$ cat config.mk
export PLATFORM = asap7
export DESIGN_NAME = vec_spi_rx
export DESIGN_NICKNAME = d
export VERILOG_FILES = /design/src/rtl/vec_spi_rx.sv
export SDC_FILE = /design/constraint.sdc
export NUM_CORES = 1
export LEC_CHECK = 0
export ABC_AREA = 1
export ABC_CLOCK_PERIOD_IN_PS = 1270
export BUFFER_PORTS_ARGS = -buffer_cell BUFx2_ASAP7_75t_R
export CORE_UTILIZATION = 65
export CORNER = BC
export CTS_BUF_LIST = BUFx4_ASAP7_75t_R
export DETAILED_ROUTE_END_ITERATION = 8
export PLACE_DENSITY = 0.86
export SYNTH_ARGS = -nofsm -noshare
export SYNTH_HDL_FRONTEND = slang
export SYNTH_SLANG_ARGS = --single-unit
$ cat constraint.sdc
# times in ps, capacitances in fF
create_clock -name clk -period 1270 [get_ports clk]
set_clock_uncertainty 5 [all_clocks]
set_input_delay 63.5 -clock clk [delete_from_list [all_inputs] [get_ports clk]]
set_output_delay 63.5 -clock clk [all_outputs]
set_load 2 [all_outputs]
$ cat src/rtl/vec_spi_rx.sv
// -----------------------------------------------------------------------------
// vec_spi_rx
// SPI slave receiver for the raycaster view vectors (player position, facing,
// camera plane). It oversamples the SPI pins in the clk domain and accepts only
// frames that are exactly FRAME_BITS long. The last good frame is held in a
// pending buffer and is committed to o_vectors on the next vblank rising edge,
// so the core never sees the vectors change in the middle of a frame.
//
// Optional feature: define VEC_SPI_RX_ERRCNT_EN to add a saturating 8-bit
// frame-error counter (o_err_count) with a clear input (i_err_clr).
//
// Ports:
//   clk          design clock
//   reset        asynchronous, active-high reset
//   i_ss_n       SPI chip select, active low (async to clk)
//   i_sclk       SPI clock (async); MOSI is sampled on its rising edge
//   i_mosi       SPI data, MSB of the frame first
//   i_vblank     vertical blank, clk domain
//   o_vectors    committed vectors, component 0 in the MSBs
//   o_load       one-cycle pulse when o_vectors updates
//   o_pending    a good frame is waiting for vblank
//   o_frame_err  one-cycle pulse on a malformed frame
//   i_err_clr    (ERRCNT only) clear the error counter, wins over increment
//   o_err_count  (ERRCNT only) saturating frame-error count
// -----------------------------------------------------------------------------
module vec_spi_rx #(
    parameter int VEC_W       = 16,
    parameter int NVEC        = 6,
    parameter int SYNC_STAGES = 2,
    parameter logic [NVEC*VEC_W-1:0] INIT_VEC = '0
) (
    input  logic                    clk,
    input  logic                    reset,
    input  logic                    i_ss_n,
    input  logic                    i_sclk,
    input  logic                    i_mosi,
    input  logic                    i_vblank,
    output logic [NVEC*VEC_W-1:0]   o_vectors,
    output logic                    o_load,
    output logic                    o_pending,
    output logic                    o_frame_err
`ifdef VEC_SPI_RX_ERRCNT_EN
    ,
    input  logic                    i_err_clr,
    output logic [7:0]              o_err_count
`endif
);

    localparam int FRAME_BITS = NVEC * VEC_W;
    localparam int CW         = $clog2(FRAME_BITS) + 1;
    localparam logic [CW-1:0] FULL = CW'(FRAME_BITS);

    typedef enum logic [1:0] {IDLE, SHIFT, OVERRUN, CHECK} state_t;

    // Synchroniser chains: index 0 is the newest sample, SYNC_STAGES-1 the
    // last synchroniser stage, and SYNC_STAGES a history flop for edges.
    logic [SYNC_STAGES:0]   r_ss_sync;
    logic [SYNC_STAGES:0]   r_sclk_sync;
    logic [SYNC_STAGES-1:0] r_mosi_sync;
    // Fill tracker: edges are only trusted once every flop in the chain holds a
    // real pin sample. Without it the reset presets look like an ss_n fall
    // when the pin is already low, and a frame in flight would be captured.
    logic [SYNC_STAGES:0]   r_sync_vld;

    state_t                 r_state;
    logic [CW-1:0]          r_cnt;
    logic [FRAME_BITS-1:0]  r_shreg;
    logic [FRAME_BITS-1:0]  r_pend;
    logic                   r_vb_d;

    logic w_sync_ok, w_ss_rise, w_ss_fall, w_sclk_rise, w_mosi, w_vb_rise;

    assign w_sync_ok   = &r_sync_vld;
    assign w_ss_rise   = w_sync_ok &  r_ss_sync[SYNC_STAGES-1] & ~r_ss_sync[SYNC_STAGES];
    assign w_ss_fall   = w_sync_ok & ~r_ss_sync[SYNC_STAGES-1] &  r_ss_sync[SYNC_STAGES];
    assign w_sclk_rise = w_sync_ok &  r_sclk_sync[SYNC_STAGES-1] & ~r_sclk_sync[SYNC_STAGES];
    // MOSI taken at the same depth as the sclk stage that flags the rise.
    assign w_mosi      = r_mosi_sync[SYNC_STAGES-1];
    assign w_vb_rise   = i_vblank & ~r_vb_d;

    always_ff @(posedge clk or posedge reset) begin
        if (reset) begin
            r_ss_sync   <= '1;
            r_sclk_sync <= '0;
            r_mosi_sync <= '0;
            r_sync_vld  <= '0;
        end else begin
            r_ss_sync   <= {r_ss_sync[SYNC_STAGES-1:0], i_ss_n};
            r_sclk_sync <= {r_sclk_sync[SYNC_STAGES-1:0], i_sclk};
            r_mosi_sync <= {r_mosi_sync[SYNC_STAGES-2:0], i_mosi};
            r_sync_vld  <= {r_sync_vld[SYNC_STAGES-1:0], 1'b1};
        end
    end

    always_ff @(posedge clk or posedge reset) begin
        if (reset) begin
            r_state     <= IDLE;
            r_cnt       <= '0;
            r_shreg     <= '0;
            r_pend      <= '0;
            r_vb_d      <= 1'b1;
            o_vectors   <= INIT_VEC;
            o_load      <= 1'b0;
            o_pending   <= 1'b0;
            o_frame_err <= 1'b0;
        end else begin
            o_load      <= 1'b0;
            o_frame_err <= 1'b0;
            r_vb_d      <= i_vblank;

            // Commit reads r_pend before any same-cycle CHECK write; the CHECK
            // assignment to o_pending below then overrides the clear here.
            if (w_vb_rise && o_pending) begin
                o_vectors <= r_pend;
                o_load    <= 1'b1;
                o_pending <= 1'b0;
            end

            case (r_state)
                IDLE: begin
                    if (w_ss_fall) begin
                        r_cnt   <= '0;
                        r_state <= SHIFT;
                    end
                end
                SHIFT: begin
                    if (w_ss_rise) begin
                        r_state <= CHECK;
                    end else if (w_sclk_rise) begin
                        if (r_cnt == FULL) begin
                            r_state <= OVERRUN;
                        end else begin
                            r_shreg <= {r_shreg[FRAME_BITS-2:0], w_mosi};
                            r_cnt   <= r_cnt + 1'b1;
                        end
                    end
                end
                OVERRUN: begin
                    if (w_ss_rise) begin
                        o_frame_err <= 1'b1;
                        r_state     <= IDLE;
                    end
                end
                CHECK: begin
                    if (r_cnt == FULL) begin
                        r_pend    <= r_shreg;
                        o_pending <= 1'b1;
                    end else begin
                        o_frame_err <= 1'b1;
                    end
                    r_state <= IDLE;
                end
                default: r_state <= IDLE;
            endcase
        end
    end

`ifdef VEC_SPI_RX_ERRCNT_EN
    always_ff @(posedge clk or posedge reset) begin
        if (reset) begin
            o_err_count <= '0;
        end else if (i_err_clr) begin
            o_err_count <= '0;
        end else if (o_frame_err && (o_err_count != 8'hFF)) begin
            o_err_count <= o_err_count + 8'd1;
        end
    end
`endif

endmodule

$ cat asap7_excerpts/config.mk
# Excerpt of asap7/config.mk
# A value set with ?= is a default, which the design's own settings replace.
export DONT_USE_CELLS          = *x1p*_ASAP7* *xp*_ASAP7*
export DONT_USE_CELLS          += SDF* ICG*
export IO_PLACER_H             ?= M4
export IO_PLACER_V             ?= M5
export PLACE_DENSITY ?= 0.60
export MIN_ROUTING_LAYER       ?= M2
export MIN_CLK_ROUTING_LAYER   ?= M4
export MAX_ROUTING_LAYER       ?= M7
$ cat asap7_excerpts/tech.lef
# Excerpt of asap7/lef/asap7_tech_1x_201209.lef
LAYER M1
  TYPE ROUTING ;
  DIRECTION VERTICAL ;
  PITCH 0.036 ;
  WIDTH 0.018 ;
END M1
LAYER M2
  TYPE ROUTING ;
  DIRECTION HORIZONTAL ;
  WIDTH 0.018 ;
  PITCH 0.045 0.036 ;
END M2
LAYER M3
  TYPE ROUTING ;
  DIRECTION VERTICAL ;
  PITCH 0.036 ;
  WIDTH 0.018 ;
END M3
LAYER M4
  TYPE ROUTING ;
  DIRECTION HORIZONTAL ;
  PITCH 0.048 ;
  WIDTH 0.024 ;
END M4
LAYER M5
  TYPE ROUTING ;
  DIRECTION VERTICAL ;
  PITCH 0.048 ;
  WIDTH 0.024 ;
END M5
LAYER M6
  TYPE ROUTING ;
  DIRECTION HORIZONTAL ;
  PITCH 0.064 ;
  WIDTH 0.032 ;
END M6
LAYER M7
  TYPE ROUTING ;
  DIRECTION VERTICAL ;
  PITCH 0.064 ;
  WIDTH 0.032 ;
  TYPE ROUTING ;
  DIRECTION VERTICAL ;
END M7
# Excerpt of asap7/lef/asap7sc7p5t_28_R_1x_220121a.lef
SITE asap7sc7p5t
  CLASS CORE ;
  SIZE 0.054 BY 0.270 ;
END asap7sc7p5t
$ cat asap7_excerpts/setRC.tcl
# Excerpt of asap7/setRC.tcl
# Resistance in kohm and capacitance in fF, per um of wire. Final timing uses extracted values instead.
set_layer_rc -layer M2 -resistance 4.62311E-02 -capacitance 1.84542E-01
set_layer_rc -layer M3 -resistance 3.63251E-02 -capacitance 1.53955E-01
set_layer_rc -layer M4 -resistance 2.03083E-02 -capacitance 1.89434E-01
set_layer_rc -layer M5 -resistance 1.93005E-02 -capacitance 1.71593E-01
set_layer_rc -layer M6 -resistance 1.18619E-02 -capacitance 1.76146E-01
set_layer_rc -layer M7 -resistance 1.25311E-02 -capacitance 1.47030E-01
set_wire_rc -signal -resistance 3.23151E-02 -capacitance 1.73323E-01
set_wire_rc -clock -resistance 5.13971E-02 -capacitance 1.44549E-01
$ cat asap7_excerpts/cells.lib
/* Parts of the Liberty data used for synthesis and timing (excerpt, values as in the source).
   Cells: for some kinds of gate, the type with the most instances after synthesis of run 1. It also
   covers part of the worst setup path after layout of run 1. Delay tables are given for some arcs
   of that path. The other tables are samples, cut to their first index points. Units and nominal
   conditions, the same in each file, are given once. Other cells, attributes and tables are
   omitted. */
/* asap7/lib/NLDM/asap7sc7p5t_AO_RVT_FF_nldm_211120.lib.gz */
library (asap7sc7p5t_AO_RVT_FF_nldm_211120) {
  delay_model : table_lookup;
  capacitive_load_unit (1,ff);
  leakage_power_unit : "1pW";
  time_unit : "1ps";
  voltage_unit : "1V";
  nom_temperature : 0;
  nom_voltage : 0.77;
  operating_conditions (PVT_0P77V_0C) {
    process : 1;
    temperature : 0;
    voltage : 0.77;
  }
  power_lut_template (power_template_7x7_x1) {
    variable_1 : input_transition_time;
    variable_2 : total_output_net_capacitance;
  }
  cell (AO21x1_ASAP7_75t_R) {
    area : 0.08748;
    leakage_power () {
      value : 82.0151;
    }
    pin (Y) {
      direction : output;
      function : "(A1 * A2) + (B)";
      internal_power () {
        related_pin : "B";
        when : "(!A1 * !A2)";
        rise_power (power_template_7x7_x1) {
          index_1 ("5, 10");
          index_2 ("0.72, 1.44");
          values ( \
            "0.124563, 0.130423", \
            "0.118582, 0.123404" \
          );
        }
      }
    }
    pin (A1) {
      direction : input;
      capacitance : 0.620008;
    }
    pin (A2) {
      direction : input;
      capacitance : 0.634173;
    }
    pin (B) {
      direction : input;
      capacitance : 0.634463;
    }
  }
}
/* asap7/lib/NLDM/asap7sc7p5t_INVBUF_RVT_FF_nldm_220122.lib.gz */
library (asap7sc7p5t_INVBUF_RVT_FF_nldm_211120) {
  cell (INVx1_ASAP7_75t_R) {
    area : 0.04374;
    leakage_power () {
      value : 32.6162;
    }
    pin (Y) {
      direction : output;
      function : "!A";
    }
    pin (A) {
      direction : input;
      capacitance : 0.683716;
    }
  }
}
/* asap7/lib/NLDM/asap7sc7p5t_SIMPLE_RVT_FF_nldm_211120.lib.gz */
library (asap7sc7p5t_SIMPLE_RVT_FF_nldm_250407) {
  lu_table_template (delay_template_7x7) {
    variable_1 : input_net_transition;
    variable_2 : total_output_net_capacitance;
  }
  cell (NAND2x1_ASAP7_75t_R) {
    area : 0.08748;
    cell_leakage_power : 73.0228;
    leakage_power () {
      value : 73.0228;
    }
    pin (Y) {
      direction : output;
      function : "(!A) + (!B)";
    }
    pin (A) {
      direction : input;
      capacitance : 1.07898;
    }
    pin (B) {
      direction : input;
      capacitance : 1.08055;
    }
  }
  cell (NAND2x2_ASAP7_75t_R) {
    area : 0.1458;
    pin (Y) {
      direction : output;
      function : "(!A) + (!B)";
      timing () {
        related_pin : "B";
        timing_sense : negative_unate;
        timing_type : combinational;
        cell_fall (delay_template_7x7) {
          index_1 ("5, 10, 20, 40, 80, 160, 320");
          index_2 ("1.44, 2.88, 5.76, 11.52, 23.04, 46.08, 92.16");
          values ( \
            "5.19586, 6.74077, 9.7204, 15.5943, 27.2733, 50.5912, 97.2108", \
            "6.33679, 8.18775, 11.2237, 17.1119, 28.8092, 52.1383, 98.758", \
            "7.66387, 10.1078, 13.9841, 20.1783, 31.9038, 55.2383, 101.869", \
            "9.16517, 12.4305, 17.5801, 25.558, 38.0818, 61.4642, 108.167", \
            "10.6479, 14.888, 21.7986, 32.4248, 48.6971, 73.8867, 120.57", \
            "11.4928, 17.1735, 26.2761, 40.5253, 62.1803, 94.8745, 145.462", \
            "10.3385, 17.9382, 30.049, 48.7805, 77.8976, 121.511, 187.362" \
          );
        }
      }
    }
    pin (A) {
      direction : input;
      capacitance : 2.09909;
    }
    pin (B) {
      direction : input;
      capacitance : 2.22176;
    }
  }
  cell (NOR2x1_ASAP7_75t_R) {
    area : 0.08748;
    pin (Y) {
      direction : output;
      function : "(!A * !B)";
      timing () {
        related_pin : "A";
        timing_sense : negative_unate;
        timing_type : combinational;
        cell_rise (delay_template_7x7) {
          index_1 ("5, 10, 20, 40, 80, 160, 320");
          index_2 ("0.72, 1.44, 2.88, 5.76, 11.52, 23.04, 46.08");
          values ( \
            "6.86443, 8.7756, 12.5136, 19.903, 34.6269, 64.0376, 122.84", \
            "8.09743, 10.0696, 13.8263, 21.2394, 35.9857, 65.4102, 124.214", \
            "9.68593, 12.0373, 16.2116, 23.694, 38.4751, 67.9067, 126.715", \
            "11.8207, 14.7139, 19.708, 28.227, 43.2802, 72.8003, 131.671", \
            "14.3046, 18.1744, 24.5239, 34.8944, 52.2046, 82.3969, 141.324", \
            "17.0951, 22.3245, 30.7872, 44.084, 65.2124, 100.05, 160.623", \
            "20.6172, 27.5904, 38.7637, 56.2782, 83.3718, 126.063, 195.986" \
          );
        }
      }
    }
    pin (A) {
      direction : input;
      capacitance : 1.08944;
    }
    pin (B) {
      direction : input;
      capacitance : 1.10419;
    }
  }
}
/* asap7/lib/NLDM/asap7sc7p5t_SEQ_RVT_FF_nldm_220123.lib */
library (asap7sc7p5t_SEQ_RVT_FF_nldm_220123) {
  power_lut_template (passive_power_template_7x1) {
    variable_1 : input_transition_time;
  }
  cell (DFFASRHQNx1_ASAP7_75t_R) {
    area : 0.37908;
    leakage_power () {
      value : 190.671;
    }
    pin (QN) {
      direction : output;
      function : "IQN";
    }
    pin (CLK) {
      direction : input;
      capacitance : 0.503152;
      internal_power () {
        when : "(!D * !RESETN * !SETN * !QN)";
        rise_power (passive_power_template_7x1) {
          index_1 ("5, 10, 20");
          values ( \
            "0.3345, 0.32966, 0.324972" \
          );
        }
      }
    }
    pin (D) {
      direction : input;
      capacitance : 0.623429;
    }
    pin (RESETN) {
      direction : input;
      capacitance : 0.802909;
    }
    pin (SETN) {
      direction : input;
      capacitance : 1.16446;
    }
    ff (IQN,IQNN) {
      clear : "!SETN";
      clocked_on : "CLK";
      next_state : "!D";
      preset : "!RESETN";
    }
  }
}
# Cells and area after synthesis of run 1, for the excerpt's cell types
synth_cells_by_type:
  columns: ["cell_type", "count", "area_um2"]
  rows:
  - ["DFFASRHQNx1", 313, 118.652]
  - ["INVx1", 266, 11.635]
  - ["AO21x1", 244, 21.345]
  - ["NAND2x1", 158, 13.822]
  - ["NOR2x1", 154, 13.472]
  - ["NAND2x2", 2, 0.292]
  - ["types not in the excerpt (19)", 283, 35.342]
  - ["all cells", 1420, 214.559]

# Slew, load and delay along the final worst setup path of run 1
# With extracted wires. A load is pins plus wire; the timer also models wire resistance, so a delay can differ from the table's value at that load.
layout_launch:
  kind: "reg-to-reg"
  launch_clk_at_ps: 70.2
layout_arcs:
  columns: ["cell_type", "arc", "edge_in_out", "input_wire_delay_ps", "in_slew_ps", "output_load_fF", "cell_delay_ps", "t_out_ps"]
  rows:
  - ["DFFASRHQNx1", "CLK -> QN", "rise -> rise", 0.0, 13.5, 5.45, 56.9, 127.1]
  - ["NAND2x1", "B -> Y", "rise -> fall", 0.8, 43.5, 1.20, 11.3, 139.2]
  - ["NOR2x1", "A -> Y", "fall -> rise", 0.1, 15.2, 2.94, 15.2, 154.5]
  - ["NAND3x2", "A -> Y", "rise -> fall", 0.2, 21.7, 4.60, 12.7, 167.4]
  - ["INVx2", "A -> Y", "fall -> rise", 0.4, 18.8, 6.55, 16.2, 184.0]
  - ["NAND2x2", "B -> Y", "rise -> fall", 0.4, 23.6, 22.92, 28.3, 212.6]
  - ["BUFx6f", "A -> Y", "fall -> fall", 5.1, 64.5, 115.00, 32.8, 250.6]
  - ["NAND2x1", "B -> Y", "fall -> rise", 132.9, 418.3, 0.96, 48.8, 432.4]
  - ["OA21x2", "B -> Y", "rise -> rise", 0.1, 53.5, 0.77, 21.8, 454.3]
layout_capture:
  arrival_ps: 454.4
  t_required_ps: 1318.6
  slack_ps: 864.2

==> results of run 1 <==
==> how the worst min path moves through the flow <==
stage | endpoint | start | depth (start not counted) | slack, ps
after floorplan | r_mosi_sync[1]$_DFF_PP0_ | r_mosi_sync[0]$_DFF_PP0_ | 1 | 26
after global placement | r_sclk_sync[1]$_DFF_PP0_ | r_sclk_sync[0]$_DFF_PP0_ | 1 | 26
after detailed placement | r_ss_sync[1]$_DFF_PP1_ | r_ss_sync[0]$_DFF_PP1_ | 1 | 26
after CTS | o_vectors[58]$_DFFE_PP0P_ | reset | 2 | 1
after global routing | r_mosi_sync[0]$_DFF_PP0_ | i_mosi | 3 | 4
final | r_sclk_sync[0]$_DFF_PP0_ | i_sclk | 3 | 9
==> synthesized netlist by cell type, drive strengths merged <==
master     number
DFFASRHQN     313
INV           271
AO21          244
NAND2         160
NOR2          157
NAND3         102
BUF            83
OA21           49
OAI21          22
AOI21           7
NOR3            4
AND2            2
AO32            2
XOR2            2
OR4             1
TIEHI           1
==> metrics by stage <==
stage | util [%] | hold slack [ps] | cells
detailed placement | 72.2 | 26.4 | 1896
CTS | 74.9 | 1.13 | 1984
finish | 75.1 | 9.06 | 1986
global placement | 72.2 | 26.0 | 1896
floorplan | - | 25.8 | 1733
global route | 75.1 | 4.36 | 1986
==> state kept, by name (all words and copies together) (netlist names) <==
| name | flops |
|---|---|
| r_pend | 96 |
| r_cnt | 8 |
| r_sclk_sync | 3 |
| r_ss_sync | 3 |
| r_mosi_sync | 2 |
| o_frame_err | 1 |
| o_pending | 1 |
| o_load | 1 |
| r_state | 2 |
| r_shreg | 96 |
| r_sync_vld | 3 |
| o_vectors | 96 |
| r_vb_d | 1 |
==> repair_timing <==
item                                    4_1_cts  5_1_grt
endpoints found under the hold margin         4        5
endpoints found under the setup margin        0        0
hold buffers                                  8        1
==> logic make-up after synthesis <==
kind of cell	Yosys count	share of synthesized area, %
AOI/OAI and AO/OA	324	14.0
xor gates and xnor gates	2	0.149
buffers and inverters	354	9.39
DFF	313	55.3
other	1	0.0204
and+or+nand+nor	426	21.2
==> critical path: cells and delay by family (launching register included) <==
family | cells | cell delay, ps
buf+inv | 2 | 49
simple gates | 5 | 116
flops | 1 | 57
compound gates | 1 | 22
==> where the power goes <==
part	switching [uW]	internal, uW
clock network	125	140
registers	5.34	228
logic	97.4	20.7
==> cell type report <==
class | instances | area [sq um] | share of cell area, %
Timing Repair Buffer | 124 | 9.84 | 4.07
Tap cell | 132 | 3.85 | 1.59
Clock inverter | 5 | 0.292 | 0.121
Sequential cell | 313 | 119 | 49.0
Tie cell | 314 | 13.7 | 5.68
Multi-Input combinational cell | 752 | 75.9 | 31.4
Inverter | 271 | 12.0 | 4.97
Clock buffer | 75 | 7.65 | 3.16
==> metal layers <==
metal  up-vias  global-route usage, %  wire length [um]
M2        7014                   22.6              1120
M7           -                      0                 0
M5           0                   2.21               100
M6           0                      0                 0
M1        4865                      -                 -
M4         128                   2.00               274
M3         660                   20.5              1660
==> impl_summary.md, run 1 <==
Outcome
The flow ran to the end, but the final reports show violations. The checks that failed: max-slew violations.

Clock network
The post-cts gate resize count is 0. The clock latency on the worst-skew pair is slightly above 70 ps. After clock tree synthesis, the setup repair step added 0 buffers. TritonCTS built the clock tree. After clock tree synthesis, the clock-pin slew on the worst setup and hold paths is 14 ps. The clock tree synthesis step divided the H-tree into 2 levels.

The TritonCTS sink count is 313. The number of clock buffers added by TritonCTS is just over 50. The maximum clock insertion buffer count is 3.

The root cell of the clock tree is BUFx4_ASAP7_75t_R.

Yosys
After synthesis, the cell types taking the most area are DFFASRHQNx1_ASAP7_75t_R, AO21x1_ASAP7_75t_R, NAND3x1_ASAP7_75t_R. The total of flip-flops plus latches after synthesis is 313. After synthesis, the largest area contributor takes up 55.3% of total cell area. The number of synthesis warnings is 1.

The count of different cell masters after synthesis is 25. Synthesis produced 1420 cells. Of all cell types, the one taking the most synthesized area is DFFASRHQNx1_ASAP7_75t_R. Sequential cells were found to cover 55.3% of the synthesized design area. The average instance in the mapped netlist occupies 0.151 sq um.

The synthesized netlist occupies a cell area of 215 sq um.

GRT
The global route total overflow is 0. The total routing usage reported by global routing is roughly 9.6%. The first global-routing pass estimated 5420 um of wire. The number of global-route vias before repair came to 12000.

The pin count of the biggest net entering global routing is 139.

Floorplan
The die covers 407 sq um. The floorplan step defined a core boundary enclosing 322 sq um. In this run the vertical extent of the chip is around 20 um. The floorplan step set the die width to 20.2 um. The initial standard-cell utilization of the core is 66.6%. 105 I/O pins were placed. The cell row count is 66.

Placement
Prior to clock tree synthesis, the placed netlist has a worst setup slack of 887 ps. The detailed placer's ending HPWL is 2040 um. Input and output buffers added on the ports amount to 104.

The post-placement cell area is 233 sq um. The placer's final routability congestion estimate is 0.530.

Timing
The number of max-slew violations in the final report is 115. Setup repair after global routing left no endpoint under its margin. In the final timing run, aggregate negative setup slack is 0 ps. For the finished layout, the period the worst path requires is roughly 410 ps. The number of failing hold endpoints at the final stage is 0. The final worst-path setup slack is 864 ps. The final clock period utilization by the worst path is 32.0%.

The peak clock frequency supported by timing is 2460 MHz. The relative slew slack is -34.8%. The worst-margin pin slew is between 400 and 500 ps.

The final-report setup violation count is 0.

Power and ir drop
The static power due to leakage is around 0.11 uW. VDD sags by at most 1.86 mV. The power density relative to cell area is 2550 nW/um^2. The overall power after layout is 617 uW.

Drt
The detailed-route vias per instance is 6.38. The first detailed-routing pass ran for 6 iterations. The final wirelength is around 3200 um. The detail route stage leaves a number of antenna-violating nets equal to 0.

The first routing iteration left around 380 violations. The final route contains 12700 vias. Dividing the detail-routed wire length by the instance count gives 1.59 um. The residual DRC count is 0.

Worst setup path
For this run, the slowest stage of the critical path takes 57 ps. The arrival time at the worst endpoint is 454 ps. The maximum net fanout on the critical path is roughly 120. The largest individual stage delay along the critical path comes from the cell DFFASRHQNx1_ASAP7_75t_R. The cell that appears most often on the critical path is NAND2x1_ASAP7_75t_R.

The worst setup path is of the reg -> reg kind. The launching element of the worst setup path is r_cnt[2]$_DFFE_PP0P_. The signal on the critical path passes through NAND2x1, NOR2x1, NAND3x2, INVx2, NAND2x2, BUFx6f, NAND2x1, OA21x2.

The capture point of the worst path is r_pend[28]$_DFFE_PP0P_. The capturing element type of the critical path is a flip-flop. The startpoint identified for the worst register-to-register timing path is r_cnt[2]$_DFFE_PP0P_. For the worst flop-to-flop path, the logic depth is 8. The worst setup slack for register-to-register paths is ~860 ps. Data on the critical path is required at its endpoint by around 1300 ps. The worst reg2reg path endpoint is r_pend[28]$_DFFE_PP0P_. The critical path launch point type is a flip-flop.

Final layout
The layout has 1572 filler cells. In the final layout, the share of cells above drive strength 1 is between 10% and 20%. The number of antenna diodes in the final layout is 0. The most frequent standard cell in the layout excluding fill and tap cells is TIEHIx1_ASAP7_75t_R. In the layout the commonest cells are TIEHIx1_ASAP7_75t_R, DFFASRHQNx1_ASAP7_75t_R, INVx1_ASAP7_75t_R. The layout net count is 1833.

The finished cells cover ~240 sq um. The area growth from synthesis to final layout is 12.8%.

Flow run
The max capacitance violation total is 0.

Hold path
The worst min-delay path category is in -> reg.
(Power assumes the default switching activity.)
==> inputs of run 2 (changes only) <==
==> config.mk (replaced) <==
export PLATFORM = asap7
export DESIGN_NAME = vec_spi_rx
export DESIGN_NICKNAME = d
export VERILOG_FILES = /design/src/rtl/vec_spi_rx.sv
export SDC_FILE = /design/constraint.sdc
export NUM_CORES = 1
export LEC_CHECK = 0
export ABC_AREA = 0
export ABC_CLOCK_PERIOD_IN_PS = 360
export BUFFER_PORTS_ARGS = -buffer_cell BUFx2_ASAP7_75t_R
export CORE_UTILIZATION = 56
export CORNER = BC
export CTS_BUF_LIST = BUFx4_ASAP7_75t_R
export DETAILED_ROUTE_END_ITERATION = 8
export PLACE_DENSITY = 0.8
export SYNTH_ARGS = -nofsm -noshare
export SYNTH_HDL_FRONTEND = slang
export SYNTH_SLANG_ARGS = --single-unit
==> constraint.sdc (replaced) <==
# times in ps, capacitances in fF
create_clock -name clk -period 360 [get_ports clk]
set_clock_uncertainty 5 [all_clocks]
set_input_delay 18 -clock clk [delete_from_list [all_inputs] [get_ports clk]]
set_output_delay 18 -clock clk [all_outputs]
set_load 2 [all_outputs]
==> run 2 against run 1 <==
  * Critical endpoint is now r_cnt[5]$_DFFE_PP0P_
  * Clock power increased to 3.7 times the previous value
  * Routed wire length fell by 1.8%
  * Final cell count decreased by 11%
  * Largest cell class unchanged
  * Via count shrank 8.0%
  * The run still ends with max-slew violations unresolved
  * Synthesized cell count decreased by 20%
  * Hold slack got worse by 6.5 ps
  * Setup slack got worse by 780 ps
==> impl_summary.md, run 2 <==
Outcome
Result of the run: complete, but fails checks (unchanged). Violated checks: max-slew violations (unchanged).

Drt
The number of optimization iterations in the first detailed-route pass came to 4 (was 6). The final wirelength was 3090 um (was 3150 um). The detailed-route vias per instance is 6.61 (was 6.38). The final routed wire length divided by cell count is 1.75 um (was 1.59 um). The residual DRC count is 0 (unchanged).

The detailed router's first-iteration violation count was 321 (was 384). The remaining number of nets flagged by the antenna check after routing is 0 (unchanged). The count of vias placed by the detailed router is 11700 (was 12700).

Timing
The final critical-path required period came to 276 ps (was 406 ps). The final-layout setup total negative slack was 0 ps (unchanged). The relative slew slack was -0.678% (was -34.8%). The final-report setup violation count is 0 (unchanged). The number of failing hold endpoints at the final stage is 0 (unchanged). The smallest hold slack came to 2.56 ps (was 9.06 ps).

The worst-margin pin slew is 322 ps (was 431 ps). The peak clock frequency supported by timing came to 3630 MHz (was 2460 MHz). The number of max-slew violations in the final report was 7 (was 115).

The final clock period utilization by the worst path is 76.6% (was 32.0%). RSZ-0062 raised after global routing: false (unchanged).

Final layout
The area growth from synthesis to final layout is 17.4% (was 12.8%). The final design instance area without fill came to 227 sq um (was 242 sq um). Most frequent cells in the layout: TIEHIx1_ASAP7_75t_R, DFFASRHQNx1_ASAP7_75t_R, AOI21x1_ASAP7_75t_R (was TIEHIx1_ASAP7_75t_R, DFFASRHQNx1_ASAP7_75t_R, INVx1_ASAP7_75t_R). The final antenna diode count came to 0 (unchanged). The core occupancy in the finished layout is 66.8% (was 75.1%). Biggest registers after layout: o_vectors x96, r_pend x96, r_shreg x96 (unchanged). The layout net count is 1596 (was 1833). The most frequent standard cell in the layout excluding fill and tap cells is TIEHIx1_ASAP7_75t_R (unchanged). The share of cells above drive strength 1 is 28.7% (was 14.7%).

Placement
The post-placement cell area is 216 sq um (was 233 sq um). The detailed placer's ending HPWL is 2020 um (was 2040 um). The placer's final routability congestion estimate is 0.541 (was 0.530). The number of I/O port buffers is 104 (unchanged).

Yosys
The count of different cell masters after synthesis is 31 (was 25). The post-synthesis sequential area ratio is 61.3% (was 55.3%). The average cell area after synthesis came to 0.170 sq um (was 0.151 sq um). Ranking of synthesized cells by instance count: DFFASRHQNx1_ASAP7_75t_R, AOI21x1_ASAP7_75t_R, INVx1_ASAP7_75t_R, NAND2x1_ASAP7_75t_R, OA21x2_ASAP7_75t_R (was DFFASRHQNx1_ASAP7_75t_R, INVx1_ASAP7_75t_R, AO21x1_ASAP7_75t_R, NAND2x1_ASAP7_75t_R, NOR2x1_ASAP7_75t_R). Cell types occupying the most area after synthesis: DFFASRHQNx1_ASAP7_75t_R, AOI21x1_ASAP7_75t_R, OA21x2_ASAP7_75t_R (was DFFASRHQNx1_ASAP7_75t_R, AO21x1_ASAP7_75t_R, NAND3x1_ASAP7_75t_R). The proportion of synthesized flip-flops having asynchronous set or reset is 100% (unchanged). The cell area after synthesis was 193 sq um (was 215 sq um). The most frequent cell after synthesis is DFFASRHQNx1_ASAP7_75t_R (unchanged). The number of cells produced by synthesis was 1139 (was 1420). The top flip-flop cell by instance count after synthesis was DFFASRHQNx1_ASAP7_75t_R (unchanged). The top-area cell type share of the netlist area was 61.3% (was 55.3%). The leading area contributor after synthesis is DFFASRHQNx1_ASAP7_75t_R (unchanged). The number of synthesis warnings was 1 (unchanged). The total of flip-flops plus latches after synthesis is 313 (unchanged).

Worst setup path
The critical path launch point type is a flip-flop (unchanged). The worst path required time is 412 ps (was 1319 ps). The launching element of the worst setup path was r_cnt[3]$_DFFE_PP0P_ (was r_cnt[2]$_DFFE_PP0P_). The arrival time at the worst endpoint was 328 ps (was 454 ps). The start of the worst register-to-register path is r_cnt[3]$_DFFE_PP0P_ (was r_cnt[2]$_DFFE_PP0P_). The maximum net fanout on the critical path is 99 (was 115).

The category of the most critical setup path was reg -> reg (unchanged). The worst reg2reg path endpoint is r_cnt[5]$_DFFE_PP0P_ (was r_pend[28]$_DFFE_PP0P_). The number of cells traversed by the worst register-to-register path is 6 (was 8). The capturing element type of the critical path is a flip-flop (unchanged).

The worst setup slack for register-to-register paths is 84 ps (was 864 ps).

GRT
The number of global-route vias before repair was 11000 (was 12000). The global route total overflow is 0 (unchanged). The pin count of the biggest net entering global routing was 133 (was 139). The total routing usage reported by global routing is 8.99% (was 9.61%).

The first-pass GRT wire length is 5170 um (was 5420 um).

Clock network
The clock tree from TritonCTS is built (unchanged). The total CTS buffers came to 52 (was 51). The clock latency on the worst-skew pair is 74 ps (was 71 ps). The root cell of the clock tree is BUFx4_ASAP7_75t_R (unchanged). The deepest level of the CTS H-tree is 2 (unchanged). The number of post-CTS setup repair buffers came to 0 (unchanged). The register clock-pin slew on the reported worst setup and hold paths is 14 ps (about the same). The TritonCTS sink count is 313 (unchanged). The maximum clock insertion buffer count is 3 (unchanged).

Floorplan
The I/O pin count was 105 (unchanged). The placeable core region is 340 sq um (was 322 sq um). The cell row count is 68 (was 66). The die height came to 20.6 um (was 20.2 um). The initial standard-cell utilization of the core is 56.9% (was 66.6%). The floorplan die width is 20.6 um (was 20.2 um). The area of the die was 424 sq um (was 407 sq um).

Power and ir drop
The static power due to leakage came to 0.0979 uW (was 0.109 uW). The overall power after layout is 3220 uW (was 617 uW). The largest vdd supply drop is 3.35 mV (was 1.86 mV). The power density relative to cell area is 14200 nW/um^2 (was 2550 nW/um^2).

Flow run
The max capacitance violation total was 0 (unchanged).

Hold path
The worst min-delay path category is in -> async (was in -> reg).
-- run 2: metal layers --
| layer | global-route usage (%) | wire, um | part of all wire [%] |
|---|---|---|---|
| M7 | 0 | 0 | 0 |
| M5 | 2.47 | 103 | 3.3 |
| M4 | 2.42 | 299 | 9.7 |
| M2 | 20.6 | 1090 | 35 |
| M3 | 18.8 | 1600 | 52 |
| M6 | 0 | 0 | 0 |
-- run 2: how the worst max path moves through the flow --
| stage | endpoint | slack, ps | depth (start not counted) |
|---|---|---|---|
| 6_report | r_cnt[5]$_DFFE_PP0P_ | 84 | 6 |
| 5_1_grt | r_cnt[5]$_DFFE_PP0P_ | 85 | 6 |
| 4_1_cts | r_cnt[5]$_DFFE_PP0P_ | 94 | 6 |
| 3_5_place_dp | r_cnt[2]$_DFFE_PP0P_ | 100 | 6 |
| 3_3_place_gp | r_cnt[2]$_DFFE_PP0P_ | 105 | 6 |
| 2_1_floorplan | r_ss_sync[0]$_DFF_PP1_ | 61 | 1 |
-- run 2: critical path, stage by stage, from the launching register on --
cell                     delay [ps]
DFFASRHQNx1_ASAP7_75t_R          56
AND4x1_ASAP7_75t_R               32
AND3x2_ASAP7_75t_R               27
BUFx6f_ASAP7_75t_R               42
OA21x2_ASAP7_75t_R               37
NOR3x1_ASAP7_75t_R               27
AOI22x1_ASAP7_75t_R              18
-- run 2: logic make-up (layout without fill, tap and decap cells) --
| kind of cell | count (synthesis) | after routing | share of synthesized area, % |
|---|---|---|---|
| and+or+nand+nor | 325 | 325 | 15.0 |
| DFF | 313 | 313 | 61.3 |
| AOI/OAI and AO/OA | 311 | 311 | 18.0 |
| buffers and inverters | 189 | 365 | 5.68 |
| other | 1 | 314 | 0.0226 |
-- run 2: metrics by stage --
step / cells / setup WS, ps
floorplan: 1452 / 61.5
finish: 1764 / 84.4
global placement: 1644 / 105
detailed placement: 1644 / 99.7
CTS: 1764 / 93.9
global route: 1764 / 84.8
-- run 2: cell type report --
| class | count | area (sq um) |
|---|---|---|
| timing repair buffer | 159 | 12.7 |
| clock inverter | 14 | 0.831 |
| multi-input combinational | 636 | 64.1 |
| fill | 1721 | 113 |
| clock buffer | 78 | 7.96 |
| tie | 314 | 13.7 |
| tap | 136 | 3.97 |
| inverter | 114 | 5.07 |
| sequential | 313 | 119 |
-- run 2: repair_timing --
| item | in CTS | in global routing |
|---|---|---|
| endpoints found under the setup margin | 0 | 0 |
| hold buffers | 28 | 0 |
| resized for setup | 0 | 0 |
| endpoints found under the hold margin | 133 | 0 |
-- run 2: where the power goes --
group / internal (uW) / leakage (uW) / total [uW] / switching, uW
Clock: 521 / 0.00641 / 986 / 465
Sequential: 1390 / 0.0340 / 1630 / 232
Combinational: 300 / 0.0576 / 611 / 311
Total: 2220 / 0.0979 / 3220 / 1010
